**src/rtl/sdmac_fifo_ctrl.sv**
```systemverilog
// sdmac_fifo_ctrl: bookkeeping for the 8-longword DMA FIFO.
// Tracks longword occupancy, the next-in/next-out longword pointers and the
// 2-bit byte-offset pointer. Flags are registered from the next-count so they
// move on the same edge as FIFO_CNT.
// Optional build macro FIFO_ERR_EN adds sticky OVF/UNF error outputs.
module sdmac_fifo_ctrl #(
    parameter int PTR_W = 3
) (
    input  logic             CPUCLK,
    input  logic             RESET,
    input  logic             FIFO_CLR,
    input  logic             INCFIFO,
    input  logic             DECFIFO,
    input  logic             INCNI,
    input  logic             INCNO,
    input  logic             INCBO,
    input  logic             BO_LD,
    input  logic [1:0]       BO_D,
    output logic             FIFOFULL,
    output logic             FIFOEMPTY,
    output logic             BOEQ3,
    output logic [1:0]       BO,
    output logic [PTR_W-1:0] NI_PTR,
    output logic [PTR_W-1:0] NO_PTR,
`ifdef FIFO_ERR_EN
    output logic             OVF,
    output logic             UNF,
`endif
    output logic [PTR_W:0]   FIFO_CNT
);

    localparam logic [PTR_W:0]   DEPTH_CNT = {1'b1, {PTR_W{1'b0}}};
    localparam logic [PTR_W:0]   CNT_ONE   = {{PTR_W{1'b0}}, 1'b1};
    localparam logic [PTR_W:0]   CNT_ZERO  = '0;
    localparam logic [PTR_W-1:0] PTR_ONE   = {{(PTR_W-1){1'b0}}, 1'b1};

    logic [PTR_W:0]   cnt_reg, cnt_next;
    logic [PTR_W-1:0] ni_reg, ni_next;
    logic [PTR_W-1:0] no_reg, no_next;
    logic [1:0]       bo_reg, bo_next;
    logic             full_reg, full_next;
    logic             empty_reg, empty_next;
    logic             ovf_set, unf_set;

    // Next-state for counter, pointers, byte offset and flags; flush wins
    always_comb begin
        cnt_next   = cnt_reg;
        ni_next    = ni_reg;
        no_next    = no_reg;
        bo_next    = bo_reg;
        ovf_set    = 1'b0;
        unf_set    = 1'b0;

        if (FIFO_CLR) begin
            cnt_next = CNT_ZERO;
            ni_next  = '0;
            no_next  = '0;
            bo_next  = 2'b00;
        end else begin
            // Simultaneous fill and drain cancel; illegal requests are dropped
            case ({INCFIFO, DECFIFO})
                2'b10: begin
                    if (cnt_reg != DEPTH_CNT) cnt_next = cnt_reg + CNT_ONE;
                    else                      ovf_set  = 1'b1;
                end
                2'b01: begin
                    if (cnt_reg != CNT_ZERO) cnt_next = cnt_reg - CNT_ONE;
                    else                     unf_set  = 1'b1;
                end
                default: cnt_next = cnt_reg;
            endcase

            // Pointers wrap naturally at DEPTH-1 and never look at the count
            if (INCNI) ni_next = ni_reg + PTR_ONE;
            if (INCNO) no_next = no_reg + PTR_ONE;

            // Address load beats increment when both arrive together
            if (BO_LD)      bo_next = BO_D;
            else if (INCBO) bo_next = bo_reg + 2'b01;
        end

        full_next  = (cnt_next == DEPTH_CNT);
        empty_next = (cnt_next == CNT_ZERO);
    end

    // State registers with asynchronous reset to an empty, zeroed FIFO
    always_ff @(posedge CPUCLK or posedge RESET) begin
        if (RESET) begin
            cnt_reg   <= CNT_ZERO;
            ni_reg    <= '0;
            no_reg    <= '0;
            bo_reg    <= 2'b00;
            full_reg  <= 1'b0;
            empty_reg <= 1'b1;
        end else begin
            cnt_reg   <= cnt_next;
            ni_reg    <= ni_next;
            no_reg    <= no_next;
            bo_reg    <= bo_next;
            full_reg  <= full_next;
            empty_reg <= empty_next;
        end
    end

`ifdef FIFO_ERR_EN
    logic ovf_reg, unf_reg;

    // Sticky error flags; only reset or a flush clears them
    always_ff @(posedge CPUCLK or posedge RESET) begin
        if (RESET) begin
            ovf_reg <= 1'b0;
            unf_reg <= 1'b0;
        end else if (FIFO_CLR) begin
            ovf_reg <= 1'b0;
            unf_reg <= 1'b0;
        end else begin
            ovf_reg <= ovf_reg | ovf_set;
            unf_reg <= unf_reg | unf_set;
        end
    end

    assign OVF = ovf_reg;
    assign UNF = unf_reg;
`else
    logic unused_err;
    assign unused_err = ovf_set | unf_set;
`endif

    assign FIFO_CNT  = cnt_reg;
    assign NI_PTR    = ni_reg;
    assign NO_PTR    = no_reg;
    assign BO        = bo_reg;
    assign FIFOFULL  = full_reg;
    assign FIFOEMPTY = empty_reg;
    assign BOEQ3     = (bo_reg == 2'b11);

endmodule

```
**config.mk**
```make
export PLATFORM = ihp-sg13g2
export DESIGN_NAME = sdmac_fifo_ctrl
export DESIGN_NICKNAME = d
export VERILOG_FILES = /design/src/rtl/sdmac_fifo_ctrl.sv
export SDC_FILE = /design/constraint.sdc
export NUM_CORES = 1
export LEC_CHECK = 0
export ABC_CLOCK_PERIOD_IN_PS = 1100
export BUFFER_PORTS_ARGS = -buffer_cell sg13g2_buf_2
export CAP_MARGIN = 20
export CORE_MARGIN = 35
export CORE_UTILIZATION = 30
export CTS_CLUSTER_SIZE = 6
export DETAILED_ROUTE_END_ITERATION = 6
export PLACE_DENSITY_LB_ADDON = 0.05
export SLEW_MARGIN = 5
export SYNTH_ARGS = -nofsm -noshare
export SYNTH_HDL_FRONTEND = slang
export SYNTH_SLANG_ARGS = --single-unit
export TNS_END_PERCENT = 10
```
**constraint.sdc**
```tcl
create_clock -name CPUCLK -period 1.1 [get_ports CPUCLK]
set_input_delay 0.22 -clock CPUCLK [delete_from_list [all_inputs] [get_ports CPUCLK]]
set_output_delay 0.22 -clock CPUCLK [all_outputs]
set_load 0.02 [all_outputs]
```
==> reports/summary.txt, run 1 <==
==================================================================================
Standard cell core area                                                0.00480 mm2
Comb power frac                                                              12.5%
Number of antenna violations at the first check in global routing                0
Unrepaired setup endpoints after global routing                              false
Cts hold-fix bufs                                                                0
Initial DRC count                                                               56
Final setup fails                                                                0
Count of clock tree sinks                                                       14
Sum of overflow across all layers after global routing                           0
Mean routed wirelength per cell                                            25.3 um
Yosys cell types                                                                25
Power Internal                                                              880 uW
Type of the worst min-delay path                                         in -> reg
Most common cell after layout, fill and taps aside                    sg13g2_buf_2
Drt pass-1 iters                                                                 4
Critical hold path startpoint                                             FIFO_CLR
Leakage power                                                             0.195 uW
Number of global-route vias before repair                                      754
Sum of net half-perimeters after detailed placement                        2750 um
Reg-to-Reg Start                                                      FIFO_CNT[1]$_DFF_PP0_
Worst Max-Slew Pin Slew                                                     235 ps
Number of core rows                                                             18
Final Max Tran Viols                                                             0
Final hold vios                                                                  0
Cells after DPL                                                                124
Average vias per placed instance                                              5.41
Quantity of gates resized following cts                                          0
Biggest fanout along the worst timing path                                       7
Clock latency of the later-clocked register in the worst-skew pair          170 ps
Remaining antenna violation count after routing                                  0
TAP cells                                                                        0
Net switching power figure                                                  178 uW
Die outline area                                                        0.0199 mm2
Cell area after placement                                              0.00175 mm2
Number of register bits inferred by synthesis                                   14
Type of destination of the critical path                                      flop
Max Buffers Root-to-Sink                                                         2
Ports                                                                           26
Sequential cell fraction of total power                                      69.3%
Non-filler cells, final                                                        127
Crit path from                                                        FIFO_CNT[1]$_DFF_PP0_
Worst setup path category                                               reg -> reg
Max-cap check violation count                                                    0
Power share of the clock group                                               18.2%
Post-CTS repair timing setup buffer count                                        0
H-tree levels                                                                    1
Height of the chip                                                          141 um
Synthesis-to-layout area growth                                              18.3%
Crit path DAT                                                               970 ps
Total routed wire length on the Metal2 layer                               1630 um
RD Place Congestion                                                          0.498
Crit start category                                                           flop
Post-synth top area share                                                    45.3%
Global-route total usage across every layer                                  2.28%
Syn. warnings                                                                    1
First-pass GRT wire length                                                 4960 um
Nets                                                                           140
Commonest cells after routing, fill and taps aside                    27 x sg13g2_buf_2, 15 x sg13g2_nor2_1, 14 x sg13g2_dfrbpq_1, 10 x sg13g2_nand2_1, 7 x sg13g2_buf_1
Effective utilization at floorplan                                           31.6%
Sw frac                                                                      16.8%
Sum of routed wire length over all layers                                  3210 um
Final TNS setup                                                               0 ps
Antenna Diode Count                                                              0
Slew margin rel.                                                             90.6%
Result of the run                                                        completed
CTS Root Cell                                                         sg13g2_buf_4
Final routed DRC violation total                                                 0
Die span in x                                                               141 um
Pins over their fanout limit                                                     0
Routed Metal3 length                                                       1580 um
Final Instance Area                                                    0.00179 mm2
Reg clk slew, reported paths                                                 40 ps
Routed wl Metal4                                                              3 um
Port bufs                                                                       25
Fmax                                                                      1080 MHz
Total power density per cell area                                       591 mW/mm2
Share of final-layout standard cells stronger than drive strength 1          27.6%
Synth area leaders                                                    sg13g2_dfrbpq_1 45%, sg13g2_nor2_1 7.2%, sg13g2_nand2_1 4.8%, sg13g2_xor2_1 4.8%, sg13g2_buf_8 4.7%
Synthesized instance count                                                      93
Share of the clock period used by the worst path                             83.8%
Largest net degree at the start of global routing                                9
VDD IR max                                                                 3.47 mV
Required time at the worst-slack endpoint                                  1150 ps
Min Clock Period, post-route                                                922 ps
Total clock buffers created by CTS                                               3
Net count of the mapped netlist                                                104
Library cell occupying the most area in the post-synthesis netlist    sg13g2_dfrbpq_1
Layout fillers                                                                 317
Synthesized area                                                       0.00152 mm2
Clock tree from TritonCTS                                                    built
Final worst clock skew                                                     1.45 ps
Sequential share of the synthesized area                                     45.3%
Worst hold margin                                                           196 ps
Mean instance size in the synthesized netlist                             16.3 um2
Vias after detailed routing                                                    687
==================================================================================
synth_stat cells:
cell and n:
sg13g2_o21ai_1 5, sg13g2_nand2b_1 4, sg13g2_and3_1 1, sg13g2_xnor2_1 3
sg13g2_nand3b_1 2, sg13g2_buf_8 3, sg13g2_mux2_2 2, sg13g2_nor2b_1 1
sg13g2_a21o_1 3, sg13g2_nor4_2 1, sg13g2_nand2_1 10, sg13g2_or2_1 1
sg13g2_or3_1 1, sg13g2_buf_4 1, sg13g2_a21oi_1 4, sg13g2_nor2b_2 1
sg13g2_a22oi_1 3, sg13g2_and2_1 3, sg13g2_nor2_1 15, sg13g2_inv_1 4
sg13g2_xor2_1 5, sg13g2_dfrbpq_1 14, sg13g2_nand3_1 4, sg13g2_mux2_1 1
sg13g2_nand4_1 1
metal layers:
layer	GRT usage [%]	up-vias	share of wire (%)
Metal3	3.96	2	49
Metal5	0	-	0
Metal1	-	390	-
Metal4	0	0	0.093
Metal2	5.32	295	51
kinds of logic (layout without fill, tap and decap cells):
logic type | count (synthesis) | in the layout | synth area share [%]
buffers and inverters | 8 | 42 | 7.07
flip-flops | 14 | 14 | 45.3
AO/OA/AOI/OAI | 15 | 15 | 10.1
AND/OR/NAND/NOR | 45 | 45 | 26.1
XOR/XNOR | 8 | 8 | 7.67
multiplexers | 3 | 3 | 3.83
path summary, 6_finish.rpt:
| path | cells past startpoint | slack (ps) | to |
|---|---|---|---|
| max | 6 | 180 | FIFOEMPTY$_DFF_PP1_ |
| min | 2 | 200 | FIFO_CNT[1]$_DFF_PP0_ |
| max reg2reg | 6 | 180 | FIFOEMPTY$_DFF_PP1_ |
| min reg2reg | 2 | 340 | NO_PTR[2]$_DFFE_PP0P_ |
| max in group asynchronous | 3 | 540 | FIFO_CNT[1]$_DFF_PP0_ |
| min in group asynchronous | 2 | 440 | NO_PTR[2]$_DFFE_PP0P_ |
power by group through the flow:
| stage | Sequential [uW] | Combinational (uW) | Clock [uW] |
|---|---|---|---|
| 2_1_floorplan | 752 | 76.1 | 0 |
| 3_3_place_gp | 743 | 136 | 0 |
| 3_5_place_dp | 743 | 136 | 0 |
| 4_1_cts | 734 | 136 | 203 |
| 5_1_grt | 735 | 147 | 219 |
| 6_report | 734 | 132 | 193 |
layout make-up:
type | instances | area [um2] | area share, %
Clock buffer | 3 | 43.5 | 2.43
Multi-Input combinational cell | 71 | 722 | 40.3
Inverter | 4 | 21.8 | 1.21
Sequential cell | 14 | 686 | 38.3
Timing Repair Buffer | 35 | 319 | 17.8
metrics by stage:
| stage | util (%) | total power (uW) | worst slack [ps] |
|---|---|---|---|
| after global placement | 36.4 | 878 | 69.8 |
| final | 37.3 | 1060 | 178 |
| after detailed placement | 36.4 | 879 | 82.5 |
| after floorplan | - | 828 | 155 |
| after CTS | 37.3 | 1070 | 175 |
| after global routing | 37.3 | 1100 | 82.0 |
flip-flops by register name, summed over array words and instances, names as in the netlist:
register,flops
NO_PTR,3
FIFO_CNT,4
FIFOEMPTY,1
BO,2
NI_PTR,3
FIFOFULL,1
critical path: stages, from the launching register on:
cell             delay [ps]
sg13g2_dfrbpq_1         270
sg13g2_buf_2            140
sg13g2_nor2_1            60
sg13g2_and2_1            90
sg13g2_nor4_2           100
sg13g2_nor2_1            70
sg13g2_o21ai_1           80
(Power assumes the default switching activity.)
==> inputs of run 2 (changes only) <==
Settings changed: ABC_CLOCK_PERIOD_IN_PS 1100 to 800.
Clock period 1.1 ns to 0.8 ns, I/O delays scaled along.
==> reports/summary.txt, run 2 (synthesized netlist as in run 1, its figures left out) <==
==================================================================================
Result of the run                                                     finished with violations
Violated checks                                                       setup timing
Worst Slack Setup Final                                                   -32.3 ps   -210 ps
Final setup fails                                                                4   +4
Final routed DRC violation total                                                 0   unchanged
Ports                                                                           26   unchanged
Total routed wire length on the Metal2 layer                               1830 um   +13%
VDD IR max                                                                 5.57 mV   +61%
Reg clk slew, reported paths                                                 50 ps   about the same
Standard cell core area                                                0.00480 mm2   unchanged
Drt pass-1 iters                                                                 4   unchanged
Mean routed wirelength per cell                                            24.0 um   -5.3%
Fmax                                                                      1200 MHz   +11%
Slew margin rel.                                                             92.8%   +2.2 points
Die span in x                                                               141 um   unchanged
Worst setup path category                                               reg -> reg
Largest register FFs                                                             4   unchanged
Initial DRC count                                                               27   -52%
Routed wl Metal4                                                              6 um   +100%
TAP cells                                                                        0   unchanged
Sum of overflow across all layers after global routing                           0   unchanged
Total power density per cell area                                       751 mW/mm2   +27%
H-tree levels                                                                    1   unchanged
Min Clock Period, post-route                                                832 ps   -89.6 ps
Synthesis-to-layout area growth                                              31.4%
Required time at the worst-slack endpoint                                   850 ps   -300 ps
Non-filler cells, final                                                        145   +14%
Clock tree from TritonCTS                                                    built
Final worst clock skew                                                    0.761 ps   -0.685 ps
Remaining antenna violation count after routing                                  0   unchanged
Vias after detailed routing                                                    733   +6.7%
Layout fillers                                                                 324   +2.2%
Most common cell after layout, fill and taps aside                    sg13g2_buf_2
Pins over their fanout limit                                                     0   unchanged
Final Max Tran Viols                                                             0   unchanged
Sum of routed wire length over all layers                                  3470 um   +8.1%
Sum of net half-perimeters after detailed placement                        2830 um   +2.8%
Height of the chip                                                          141 um   unchanged
Average vias per placed instance                                              5.06   -6.5%
Max-cap check violation count                                                    0   unchanged
Clock latency of the later-clocked register in the worst-skew pair          170 ps   about the same
Crit start category                                                           flop
Antenna Diode Count                                                              0   unchanged
Total clock buffers created by CTS                                               3   unchanged
CTS Root Cell                                                         sg13g2_buf_4
Max incr delay on CP                                                        240 ps   -30 ps
Die outline area                                                        0.0199 mm2   unchanged
Final TNS setup                                                           -99.9 ps   -99.9 ps
Global-route total usage across every layer                                  2.41%   +0.12 points
Port bufs                                                                       25   unchanged
Count of clock tree sinks                                                       14   unchanged
Overall power after layout                                                 1490 uW   +41%
Number of core rows                                                             18   unchanged
Biggest fanout along the worst timing path                                       8   +1
Nets                                                                           158   +13%
Commonest cells after routing, fill and taps aside                    27 x sg13g2_buf_2, 22 x sg13g2_buf_1, 13 x sg13g2_nor2_1, 10 x sg13g2_dfrbpq_1, 9 x sg13g2_nand2_1
Share of final-layout standard cells stronger than drive strength 1          31.0%   +3.5 points
Routed Metal3 length                                                       1630 um   +3.2%
Share of the clock period used by the worst path                              104%   +20 points
Number of global-route vias before repair                                      817   +8.4%
Crit path DAT                                                               880 ps   -90 ps
Buffer and inverter count on the worst path                                      1   unchanged
Area of all sequential standard cells                                      693 um2   +1.1%
Unrepaired setup endpoints after global routing                               true
CP Cell Sequence                                                      buf_2 > or3_1 > a21o_1 > nand3_1 > a21oi_1
Largest net degree at the start of global routing                                9   unchanged
Type of the worst min-delay path                                         in -> reg
Cell with the largest stage delay on the worst path                   sg13g2_dfrbpq_2
Type of destination of the critical path                                      flop
Final hold vios                                                                  0   unchanged
Worst Max-Slew Pin Slew                                                     180 ps   -54.8 ps
Number of antenna violations at the first check in global routing                0   unchanged
Cells after DPL                                                                139   +12%
Cts hold-fix bufs                                                                0   unchanged
Multi-input gate area in the final layout                                  733 um2   +1.5%
Leakage power                                                             0.183 uW   -6.0%
Effective utilization at floorplan                                           31.6%   unchanged
RD Place Congestion                                                          0.504   +1.2%
Crit-path leading delay family                                          flip-flops
First-pass GRT wire length                                                 5270 um   +6.3%
Max Buffers Root-to-Sink                                                         2   unchanged
==================================================================================
run 2: through the flow:
step                      utilization (%)  setup slack [ps]  instance area (um2)  hold WS, ps
after global routing                 41.5             -98.7                 1990          170
after global placement               38.8              -158                 1860          321
final                                41.5             -32.3                 1990          170
after CTS                            40.8             -41.0                 1960          166
after floorplan                         -             -53.9                 1520          274
after detailed placement             38.8              -180                 1860          328
run 2: cell type report:
cell class	count	area share, %
Clock buffer	3	2.19
Inverter	4	1.09
Multi-Input combinational cell	71	36.8
Sequential cell	14	34.8
Timing Repair Buffer	53	25.1
run 2: worst register-to-register path, stage delays in order, from the launching register on:
cell	delay, ps
sg13g2_dfrbpq_2	240
sg13g2_buf_2	100
sg13g2_or3_1	70
sg13g2_a21o_1	100
sg13g2_nand3_1	110
sg13g2_a21oi_1	80
run 2: final timing paths:
check / start / endpoint / slack, ps / cells past startpoint
worst max-delay path: FIFO_CNT[2]$_DFF_PP0_ / FIFOFULL$_DFF_PP0_ / -30 / 5
worst min-delay path: BO_D[1] / BO[1]$_DFFE_PP0P_ / 170 / 3
worst max register to register: FIFO_CNT[2]$_DFF_PP0_ / FIFOFULL$_DFF_PP0_ / -30 / 5
worst min register to register: NO_PTR[2]$_DFFE_PP0P_ / NO_PTR[2]$_DFFE_PP0P_ / 340 / 2
max in group asynchronous: RESET / BO[0]$_DFFE_PP0P_ / 360 / 3
min in group asynchronous: RESET / FIFO_CNT[3]$_DFF_PP0_ / 350 / 3
run 2: metal layers:
metal / track usage [%] / up-vias / part of all wire [%]
Metal5: 0 / - / 0
Metal4: 0 / 0 / 0.17
Metal3: 4.36 / 2 / 47
Metal2: 5.36 / 308 / 53
Metal1: - / 423 / -
run 2: power breakdown:
group | internal (uW) | switching (uW)
registers | 988 | 21.7
logic | 101 | 104
clock network | 139 | 142
total | 1230 | 267
run 2: timing repair:
action / CTS / global route
resized for setup: 6 / 5
setup buffers: 2 / 1
pin swaps: 4 / 3
endpoints found under the setup margin: 9 / 9
==> inputs of run 3 (changes only) <==
Settings changed: ABC_AREA from default to 1, ABC_CLOCK_PERIOD_IN_PS 800 to default.
==> reports/summary.txt, run 3 <==
==================================================================================
Power Internal                                                             1190 uW   -3.3%
Critical hold path startpoint                                                INCNI
Net count of the mapped netlist                                                119   +14%
First-pass GRT wire length                                                 5010 um   -4.9%
Unrepaired setup endpoints after global routing                               true
Number of core rows                                                             17   -1
Final hold vios                                                                  0   unchanged
Sequential share of the synthesized area                                     47.6%   +2.3 points
Comb power frac                                                              15.9%   +2.2 points
Mean instance size in the synthesized netlist                             13.3 um2   -18%
End point of the worst hold path                                      NI_PTR[0]$_DFFE_PP0P_
Sum of net half-perimeters after detailed placement                        2740 um   -3.2%
Sw frac                                                                      19.7%   +1.8 points
Effective utilization at floorplan                                           32.4%   +0.88 points
Final setup fails                                                                5   +1
Global-route total usage across every layer                                  2.33%   -0.082 points
H-tree levels                                                                    1   unchanged
Cell types with the highest counts after synthesis                    23 x sg13g2_nand2_1, 16 x sg13g2_inv_1, 14 x sg13g2_dfrbpq_1
Number of register bits inferred by synthesis                                   14   unchanged
Library cell occupying the most area in the post-synthesis netlist    sg13g2_dfrbpq_1
Leakage power                                                             0.163 uW   -11%
Synthesized area                                                       0.00144 mm2   -4.9%
Top_reg_cell synth                                                    sg13g2_dfrbpq_1
Result of the run                                                     finished with violations
Ports                                                                           26   unchanged
Yosys cell types                                                                19   -24%
Final TNS setup                                                            -210 ps   -110 ps
Final routed DRC violation total                                                 0   unchanged
Standard cell core area                                                0.00444 mm2   -7.5%
Nets                                                                           168   +6.3%
Overall power after layout                                                 1480 uW   -1.1%
Cts hold-fix bufs                                                                0   unchanged
Type of destination of the critical path                                      flop
Die outline area                                                        0.0194 mm2   -2.5%
Biggest fanout along the worst timing path                                       6   -2
Worst Slack Setup Final                                                    -110 ps   -78.1 ps
Pins over their fanout limit                                                     0   unchanged
Commonest cells after routing, fill and taps aside                    29 x sg13g2_buf_2, 22 x sg13g2_nand2_1, 18 x sg13g2_buf_1, 14 x sg13g2_inv_1
Remaining antenna violation count after routing                                  0   unchanged
Die span in x                                                               139 um   -1.3%
Synthesized instance count                                                     108   +16%
Depth of the most critical reg-to-reg path                                       8   +3
Number of global-route vias before repair                                      836   +2.3%
Number of antenna violations at the first check in global routing                0   unchanged
Net switching power figure                                                  291 uW   +8.9%
Total power density per cell area                                       771 mW/mm2   +2.7%
Height of the chip                                                          139 um   -1.3%
Most common cell after layout, fill and taps aside                    sg13g2_buf_2
Mean routed wirelength per cell                                            21.5 um   -10%
TAP cells                                                                        0   unchanged
Share of final-layout standard cells stronger than drive strength 1          34.6%   +3.6 points
Synth area leaders                                                    sg13g2_dfrbpq_1 48%, sg13g2_nand2_1 12%, sg13g2_inv_1 6.0%, sg13g2_nor2_1 6.0%, sg13g2_o21ai_1 4.4%
Min Clock Period, post-route                                                910 ps   +78.1 ps
Syn. warnings                                                                    1   unchanged
CTS Root Cell                                                         sg13g2_buf_2
Cells after DPL                                                                146   +5.0%
Non-filler cells, final                                                        156   +7.6%
Power share of the clock group                                               15.2%   -3.6 points
Synthesis-to-layout area growth                                              33.0%
Crit path DAT                                                               970 ps   +90 ps
Max-cap check violation count                                                    0   unchanged
Largest register FFs                                                             4   unchanged
Clock tree from TritonCTS                                                    built
Final Max Tran Viols                                                             0   unchanged
Register-to-register setup slack                                           -110 ps   -80 ps
VDD IR max                                                                 3.19 mV   -43%
Post-synth top area share                                                    47.6%   +2.3 points
Sum of routed wire length over all layers                                  3350 um   -3.4%
Slew margin rel.                                                             93.5%   +0.66 points
Min-Delay Path Depth                                                             3   unchanged
Largest net degree at the start of global routing                                9   unchanged
Clock latency of the later-clocked register in the worst-skew pair          180 ps   about the same
Final worst clock skew                                                     7.43 ps   +6.67 ps
Layout fillers                                                                 304   -6.2%
Share of the clock period used by the worst path                              114%   +9.8 points
Worst setup path category                                               reg -> reg
Fmax                                                                      1100 MHz   -8.6%
Crit start category                                                           flop
Reg clk slew, reported paths                                                 80 ps   +30 ps
Initial DRC count                                                               43   +59%
Port bufs                                                                       25   unchanged
Average vias per placed instance                                              4.90   -3.0%
Most frequent cell after synthesis                                    sg13g2_nand2_1
Total clock buffers created by CTS                                               3   unchanged
Reg-to-Reg Start                                                      FIFO_CNT[0]$_DFF_PP0_
Vias after detailed routing                                                    765   +4.4%
Sequential cell fraction of total power                                      68.9%   +1.3 points
Drt pass-1 iters                                                                 4   unchanged
Required time at the worst-slack endpoint                                   860 ps   about the same
Violated checks                                                       setup timing
Type of the worst min-delay path                                         in -> reg
Antenna Diode Count                                                              0   unchanged
Worst flop-to-flop path endpoint                                      FIFOFULL$_DFF_PP0_
RD Place Congestion                                                          0.487   -3.4%
Sum of overflow across all layers after global routing                           0   unchanged
Count of clock tree sinks                                                       14   unchanged
Worst Max-Slew Pin Slew                                                     163 ps   -16.7 ps
Max Buffers Root-to-Sink                                                         2   unchanged
==================================================================================
==> run 3: cell types whose count changed in the layout (fill, tap and decap cells not counted), sizes merged, moves of 2 or more <==
cell	delta
mux2	-3
xor2	-5
buf	-7
nand2	+16
o21ai	+2
and2	-2
a21oi	+2
nor3	+6
a21o	-3
nand2b	-3
a22oi	-3
inv	+14
xnor2	-2
nand3	+2
==> run 3: how the worst max path moves through the flow <==
stage / from / to / slack, ps / depth (start not counted)
global route: FIFO_CNT[0]$_DFF_PP0_ / FIFOFULL$_DFF_PP0_ / -190 / 7
CTS: FIFO_CNT[1]$_DFF_PP0_ / FIFOFULL$_DFF_PP0_ / -110 / 8
finish: FIFO_CNT[0]$_DFF_PP0_ / FIFOFULL$_DFF_PP0_ / -110 / 8
global placement: INCFIFO / FIFOFULL$_DFF_PP0_ / -90 / 9
detailed placement: INCFIFO / FIFOFULL$_DFF_PP0_ / -110 / 9
floorplan: FIFO_CNT[0]$_DFF_PP0_ / FIFOFULL$_DFF_PP0_ / -20 / 8
==> run 3: metrics by stage <==
stage | setup WS, ps | utilization (%) | cell area (um2) | hold slack [ps]
6_report | -110 | 43.1 | 1920 | 161
5_1_grt | -186 | 43.1 | 1920 | 148
4_1_cts | -105 | 41.7 | 1850 | 150
3_5_place_dp | -108 | 39.8 | 1770 | 282
3_3_place_gp | -91.6 | 39.8 | 1770 | 272
2_1_floorplan | -16.7 | - | 1450 | 276
==> run 3: worst max-delay path, stage by stage (launching register included) <==
cell             delay, ps
sg13g2_dfrbpq_2        250
sg13g2_nand2_2          80
sg13g2_inv_2            40
sg13g2_nand3_1         100
sg13g2_nand2_1          70
sg13g2_nand2_2          50
sg13g2_nor2_2           90
sg13g2_nand2_2          70
sg13g2_nor2_2           50
==> run 3: kinds of logic after synthesis <==
group,after synthesis,synth area share [%]
buffers and inverters,19,7.93
and+or+nand+nor,61,35.3
AOI/OAI and AO/OA,13,8.19
xor gates and xnor gates,1,1.01
DFF,14,47.6
==> run 3: layout make-up <==
class                           count  area (um2)  share of cell area [%]
Clock buffer                        4        34.5                    1.80
Inverter                           18         109                    5.68
Multi-Input combinational cell     75         671                    35.0
Sequential cell                    14         695                    36.3
Timing Repair Buffer               45         406                    21.2
==> run 3: power by group through the flow <==
stage | registers [uW] | logic, uW | clock network (uW)
2_1_floorplan | 1050 | 103 | 0
3_3_place_gp | 1040 | 208 | 0
3_5_place_dp | 1040 | 209 | 0
4_1_cts | 1020 | 222 | 237
5_1_grt | 1020 | 266 | 256
6_report | 1020 | 234 | 225
==> run 3: timing repair <==
item,CTS,global route
gates resized for setup,5,10
setup buffers,5,1
pin swaps,4,6
hold endpoints to repair,0,0
setup endpoints to repair,5,10
==> run 3: layer usage <==
metal,wire length [um],global-route usage (%)
Metal5,0,0
Metal4,11,0
Metal3,1570,4.29
Metal2,1770,5.08
